==> src/rtl/tlu_trigger_scheduler.sv <==
// Trigger arbiter/sequencer: request edge detection, round-robin grant, prescale and
// FIFO-full veto, then a FIRE / DEAD / WAIT_READY sequence per issued trigger.
module tlu_trigger_scheduler #(
  parameter int N_SRC = 3,
  parameter int N_DUT = 6
) (
  input  logic             CLK40,
  input  logic             RST_N,
  input  logic             START,
  input  logic             ENABLE,
  input  logic [N_SRC-1:0] SRC_EN,
  input  logic [N_SRC-1:0] TRIG_REQ,
  input  logic [15:0]      PRESCALE,
  input  logic [7:0]       DEAD_TIME,
  input  logic [N_DUT-1:0] DUT_EN,
  input  logic [N_DUT-1:0] DUT_READY,
  input  logic             FIFO_FULL,
  output logic             TRIG_OUT,
  output logic [1:0]       TRIG_SRC,
  output logic [31:0]      TRIG_ID,
  output logic [7:0]       SKIP_CNT,
  output logic             BUSY
);

  typedef enum logic [1:0] {
    S_IDLE = 2'd0,
    S_FIRE = 2'd1,
    S_DEAD = 2'd2,
    S_WAIT = 2'd3
  } state_t;

  state_t           r_state;
  state_t           w_state_nxt;
  logic [N_SRC-1:0] r_req_d;
  logic [1:0]       r_rr_ptr;
  logic [15:0]      r_pre_cnt;
  logic [7:0]       r_dead_cnt;
  logic             r_trig_out;
  logic [1:0]       r_trig_src;
  logic [31:0]      r_trig_id;
  logic [7:0]       r_skip_cnt;
  logic             r_busy;

  logic [N_SRC-1:0] w_edge;
  logic             w_any_edge;
  logic [2:0]       w_edge_cnt;
  logic [1:0]       w_grant;
  logic [1:0]       w_idx;
  logic             w_found;
  logic [1:0]       w_rr_nxt;
  logic             w_grant_ev;
  logic             w_hit;
  logic             w_fire;
  logic             w_all_ready;
  logic [2:0]       w_rej_cnt;
  logic [8:0]       w_skip_sum;
  logic [7:0]       w_skip_nxt;

  assign w_edge      = TRIG_REQ & ~r_req_d & SRC_EN & {N_SRC{ENABLE}};
  assign w_any_edge  = |w_edge;
  assign w_edge_cnt  = 3'($countones(w_edge));
  assign w_all_ready = &(DUT_READY | ~DUT_EN);
  assign w_grant_ev  = (r_state == S_IDLE) && w_any_edge && !FIFO_FULL && !START;
  assign w_hit       = (PRESCALE <= 16'd1) || (r_pre_cnt == (PRESCALE - 16'd1));
  assign w_fire      = w_grant_ev && w_hit;
  assign w_rr_nxt    = ((int'(w_grant) + 1) >= N_SRC) ? 2'd0 : (w_grant + 2'd1);

  // Round-robin search: first pending edge at or after the pointer, wrapping.
  always_comb begin
    w_grant = 2'd0;
    w_found = 1'b0;
    w_idx   = 2'd0;
    for (int k = 0; k < N_SRC; k++) begin
      w_idx   = 2'((int'(r_rr_ptr) + k) % N_SRC);
      w_grant = (!w_found && w_edge[w_idx]) ? w_idx : w_grant;
      w_found = w_found | w_edge[w_idx];
    end
  end

  // Rejected-edge tally: busy/vetoed edges all count, otherwise only arbitration losers.
  always_comb begin
    w_rej_cnt = 3'd0;
    if (START) begin
      w_rej_cnt = 3'd0;
    end else if ((r_state != S_IDLE) || FIFO_FULL) begin
      w_rej_cnt = w_edge_cnt;
    end else if (w_any_edge) begin
      w_rej_cnt = w_edge_cnt - 3'd1;
    end else begin
      w_rej_cnt = 3'd0;
    end
    w_skip_sum = {1'b0, r_skip_cnt} + {6'd0, w_rej_cnt};
    w_skip_nxt = w_skip_sum[8] ? 8'hFF : w_skip_sum[7:0];
  end

  // Next-state logic for the trigger sequence; START forces IDLE.
  always_comb begin
    w_state_nxt = r_state;
    if (START) begin
      w_state_nxt = S_IDLE;
    end else begin
      case (r_state)
        S_IDLE:  w_state_nxt = w_fire ? S_FIRE : S_IDLE;
        S_FIRE:  w_state_nxt = (DEAD_TIME != 8'd0) ? S_DEAD : S_WAIT;
        S_DEAD:  w_state_nxt = (r_dead_cnt <= 8'd1) ? S_WAIT : S_DEAD;
        S_WAIT:  w_state_nxt = w_all_ready ? S_IDLE : S_WAIT;
        default: w_state_nxt = S_IDLE;
      endcase
    end
  end

  // State register.
  always_ff @(posedge CLK40 or negedge RST_N) begin
    if (!RST_N) begin
      r_state <= S_IDLE;
    end else begin
      r_state <= w_state_nxt;
    end
  end

  // Datapath registers: counters, arbitration pointer and registered outputs.
  always_ff @(posedge CLK40 or negedge RST_N) begin
    if (!RST_N) begin
      r_req_d    <= '0;
      r_rr_ptr   <= 2'd0;
      r_pre_cnt  <= 16'd0;
      r_dead_cnt <= 8'd0;
      r_trig_out <= 1'b0;
      r_trig_src <= 2'd0;
      r_trig_id  <= 32'd0;
      r_skip_cnt <= 8'd0;
      r_busy     <= 1'b0;
    end else begin
      r_req_d <= TRIG_REQ;
      r_busy  <= (w_state_nxt != S_IDLE);
      if (START) begin
        r_rr_ptr   <= 2'd0;
        r_pre_cnt  <= 16'd0;
        r_dead_cnt <= 8'd0;
        r_trig_out <= 1'b0;
        r_trig_id  <= 32'd0;
        r_skip_cnt <= 8'd0;
      end else begin
        r_trig_out <= w_fire;
        r_skip_cnt <= w_skip_nxt;
        if (w_grant_ev) begin
          r_rr_ptr  <= w_rr_nxt;
          r_pre_cnt <= w_hit ? 16'd0 : (r_pre_cnt + 16'd1);
        end
        if (w_fire) begin
          r_trig_src <= w_grant;
          r_trig_id  <= r_trig_id + 32'd1;
        end
        // DEAD_TIME is captured on the way out of FIRE, i.e. on DEAD entry.
        if (r_state == S_FIRE) begin
          r_dead_cnt <= DEAD_TIME;
        end else if (r_state == S_DEAD) begin
          r_dead_cnt <= r_dead_cnt - 8'd1;
        end
      end
    end
  end

  assign TRIG_OUT = r_trig_out;
  assign TRIG_SRC = r_trig_src;
  assign TRIG_ID  = r_trig_id;
  assign SKIP_CNT = r_skip_cnt;
  assign BUSY     = r_busy;

endmodule

==> config.mk <==
export PLATFORM = asap7
export DESIGN_NAME = tlu_trigger_scheduler
export DESIGN_NICKNAME = d
export VERILOG_FILES = /design/src/rtl/tlu_trigger_scheduler.sv
export SDC_FILE = /design/constraint.sdc
export NUM_CORES = 1
export LEC_CHECK = 0
export ABC_AREA = 1
export ABC_CLOCK_PERIOD_IN_PS = 540
export BUFFER_PORTS_ARGS = -buffer_cell BUFx2_ASAP7_75t_R
export CORE_UTILIZATION = 36
export CORNER = BC
export CTS_BUF_LIST = BUFx16f_ASAP7_75t_R
export DETAILED_ROUTE_END_ITERATION = 8
export GPL_TIMING_DRIVEN = 0
export PLACE_DENSITY = 0.67
export SYNTH_ARGS = -nofsm -noshare
export SYNTH_HDL_FRONTEND = slang
export SYNTH_SLANG_ARGS = --single-unit
==> constraint.sdc <==
# times in ps, capacitances in fF
create_clock -name CLK40 -period 540 [get_ports CLK40]
set_input_delay 27 -clock CLK40 [delete_from_list [all_inputs] [get_ports CLK40]]
set_output_delay 27 -clock CLK40 [all_outputs]
set_load 1 [all_outputs]
==> results.toml <==
[power_and_ir_drop]
total_power_uw = 452
max-vdd-ir-drop_uv = 2610
powerDensity_nw_per_um2 = 4180
leakagePower_nw = 60.5

[grt]
grtUsagem2_pct = 15.8
grt_use_m3_pct = 13.9
track_usage_pct = 6.91
top_usage_layer = "M2"
grt_pass1_vias = 6032
grt_max_degree = 76
grt_use_m4_pct = 2.38
gr-total-overflow = 0
grt_pass1_wl_um = 2890

[sta]
tightest_slew_ps = 263
final-setup-viol-count = 0
finClkSkew_ps = 3.74
final_max_slew_viol_count = 0
hold_viol = 0
period_share_pct = 62.4
fin_crit_ps = 337
timing.hold.ws_ps = 13.4
rsz0062_at_grt = "no"
relSlewSlack_pct = 17.9
fin_tns_setup_ps = 0
fmaxAchievable_mhz = 2970

[clocking]
clk_path_buf_depth = 2
htreeDepth = 3
cts.sinks = 75
insertion_delay_ps = 39
cts_tree = "built"
clk_pin_slew_worst_paths_ps = 9
root_buffer = "BUFx16f"
cts_buffers = 9

[outcome]
outcome = "complete, no violations"

[finish]
syn_to_final_growth_pct = 18.4
layout.nets = 948
multiInputGateArea_um2 = 55.3
layout_common_cells = "INVx1 (110), BUFx2 (106), NAND2x1 (102)"
final_util_pct = 43.5
drive_gt1_share_pct = 28.9
diodes = 0
fillers = 1303
final_common_cell = "INVx1"
seq_area_um2 = 28.4

[routing]
ant_nets = 0
wl_um = 1790
avgViaCountPerCell = 6.31
drc = 0
drtIter0Drc = 68
drtPass1Iterations = 4
vias = 6431
wire_per_inst_um = 1.75

[placement]
hpwl_um = 1380
io_buffer_count = 88
gp_congestion = 0.545

[logic_synthesis]
synthAdderAreaFrac_pct = 0.447
synth_comb_area_leader = "simple AND/OR/NAND/NOR gates"
yosysTopAreaCell = "DFFASRHQNx1"
synth_cell_type_count = 35
async_reset_ff_share_pct = 100
synth_area_leaders = "DFFASRHQNx1 (31%), NAND2x1 (9.8%), NOR2x1 (8.8%), XOR2x2 (6.8%), OAI21x1 (5.9%)"
synth_compound_area_share_pct = 16.9
netlist.area_leader.share_pct = 31.1
yosysSeqAreaShare_pct = 31.1
synth-simple-area-share_pct = 34.6
ys.flop_type = "DFFASRHQNx1"
synth.cell_area_um2 = 91.3
syn_inst = 720
syn_area_per_cell_um2 = 0.127
yosysWarnings = 1
synth_seq_cells = 75
yosys.area_share.xor_xnor_pct = 8.60

[die]
initial_core_util_pct = 36.7
placementRows = 58
die_y_um = 17.9
dieArea_um2 = 321
fp.dieW_um = 17.9
io_pins = 91
core_area_um2 = 249

[critical_path]
worstPathMaxFanout = 6
critical_path_required_ps = 563
worstSetupStartpointType = "register"
r2r_slack_ps = 203
critPathKind = "reg2reg"
r2r-start = "r_req_d[1]"
r2r_cells = 12
rr_endpoint = "SKIP_CNT[5]"
cp-end-kind = "register"
arrival_ps = 360

[job]
cap_violations = 0

[worst_hold_path]
hold_class = "in2reg"
worstHoldEndpoint = "r_req_d[0]"
hp-start = "TRIG_REQ[0]"
min_path_cells = 3
==> area by class of cell <==
type | instances | share of cell area (%)
inverter | 118 | 4.90
sequential | 75 | 26.3
clock buffer | 9 | 2.67
multi-input combinational | 503 | 51.2
clock inverter | 6 | 0.378
buffer | 23 | 2.10
tie | 75 | 3.03
tap | 116 | 3.13
timing repair buffer | 94 | 6.34
==> sequential cells by signal (all words and copies together), names as in the netlist <==
name	count
TRIG_ID	32
r_pre_cnt	16
r_dead_cnt	8
TRIG_SRC	2
r_state	2
SKIP_CNT	8
r_req_d	3
BUSY	1
r_rr_ptr	2
TRIG_OUT	1
==> worst max-delay path, stage by stage, from the launching register on <==
cell	delay (ps)
DFFASRHQNx1	39
AND4x1	35
INVx1	18
FAx1	41
AO21x1	20
AO21x1	20
NOR2x1	12
FAx1	21
NOR2x1	18
AND3x1	30
AND3x1	25
AND2x2	22
OA21x2	18
==> routing by layer <==
| layer | vias to the layer above | wire length (µm) | share of wire, % |
|---|---|---|---|
| M1 | 2573 | - | - |
| M2 | 3534 | 726 | 41 |
| M3 | 268 | 879 | 49 |
| M4 | 56 | 128 | 7.2 |
| M5 | 0 | 52 | 2.9 |
| M6 | 0 | 0 | 0 |
| M7 | - | 0 | 0 |
==> kinds of logic (layout without fill, tap and decap cells) <==
logic type                 count (synthesis)  in the layout
DFF                                       75             75
xor gates and xnor gates                  49             49
and+or+nand+nor                          317            317
adders and majority gates                  2              2
other                                      1             75
AOI/OAI and AO/OA                        135            135
buffers and inverters                    141            250
==> synth_stat cells (7+ instances only) <==
library cell and n:
OR2x2 8, NAND2x2 15, AND2x2 22, BUFx6f 7
BUFx2 12, OR5x1 7, NAND2x1 102, NOR3x1 11
OAI21x1 46, AO21x1 21, XNOR2x2 10, NOR2x1 92
AOI21x1 18, XOR2x2 39, OA21x2 20, NAND3x1 22
INVx2 9, AND3x1 21, DFFASRHQNx1 75, AO32x1 8
INVx1 109, OAI22x1 13
==> how the worst max path moves through the flow <==
stage | end | slack (ps) | startpoint
after floorplan | SKIP_CNT[1] | 226 | r_req_d[1]
after global placement | SKIP_CNT[2] | 195 | ENABLE
after detailed placement | SKIP_CNT[4] | 196 | ENABLE
after CTS | SKIP_CNT[5] | 202 | r_req_d[1]
after global routing | SKIP_CNT[5] | 189 | r_req_d[1]
final | SKIP_CNT[5] | 203 | r_req_d[1]
==> through the flow <==
| stage | setup WS (ps) | cells | cell area [µm²] |
|---|---|---|---|
| 2_1_floorplan | 226 | 794 | 94.6 |
| 3_3_place_gp | 195 | 998 | 104 |
| 3_5_place_dp | 196 | 998 | 104 |
| 4_1_cts | 202 | 1019 | 108 |
| 5_1_grt | 189 | 1019 | 108 |
| 6_report | 203 | 1019 | 108 |
==> where the power goes <==
part | total, mW | internal [mW] | switching, mW
Sequential | 0.122 | 0.121 | 0.00122
Clock | 0.255 | 0.156 | 0.0988
Combinational | 0.0749 | 0.0286 | 0.0463
==> timing repair <==
action / in CTS / in global routing
resized for setup: 0 / 0
setup buffers: 0 / 0
hold endpoints to repair: 3 / 0
hold buffers: 6 / 0
(Power assumes the default switching activity.)
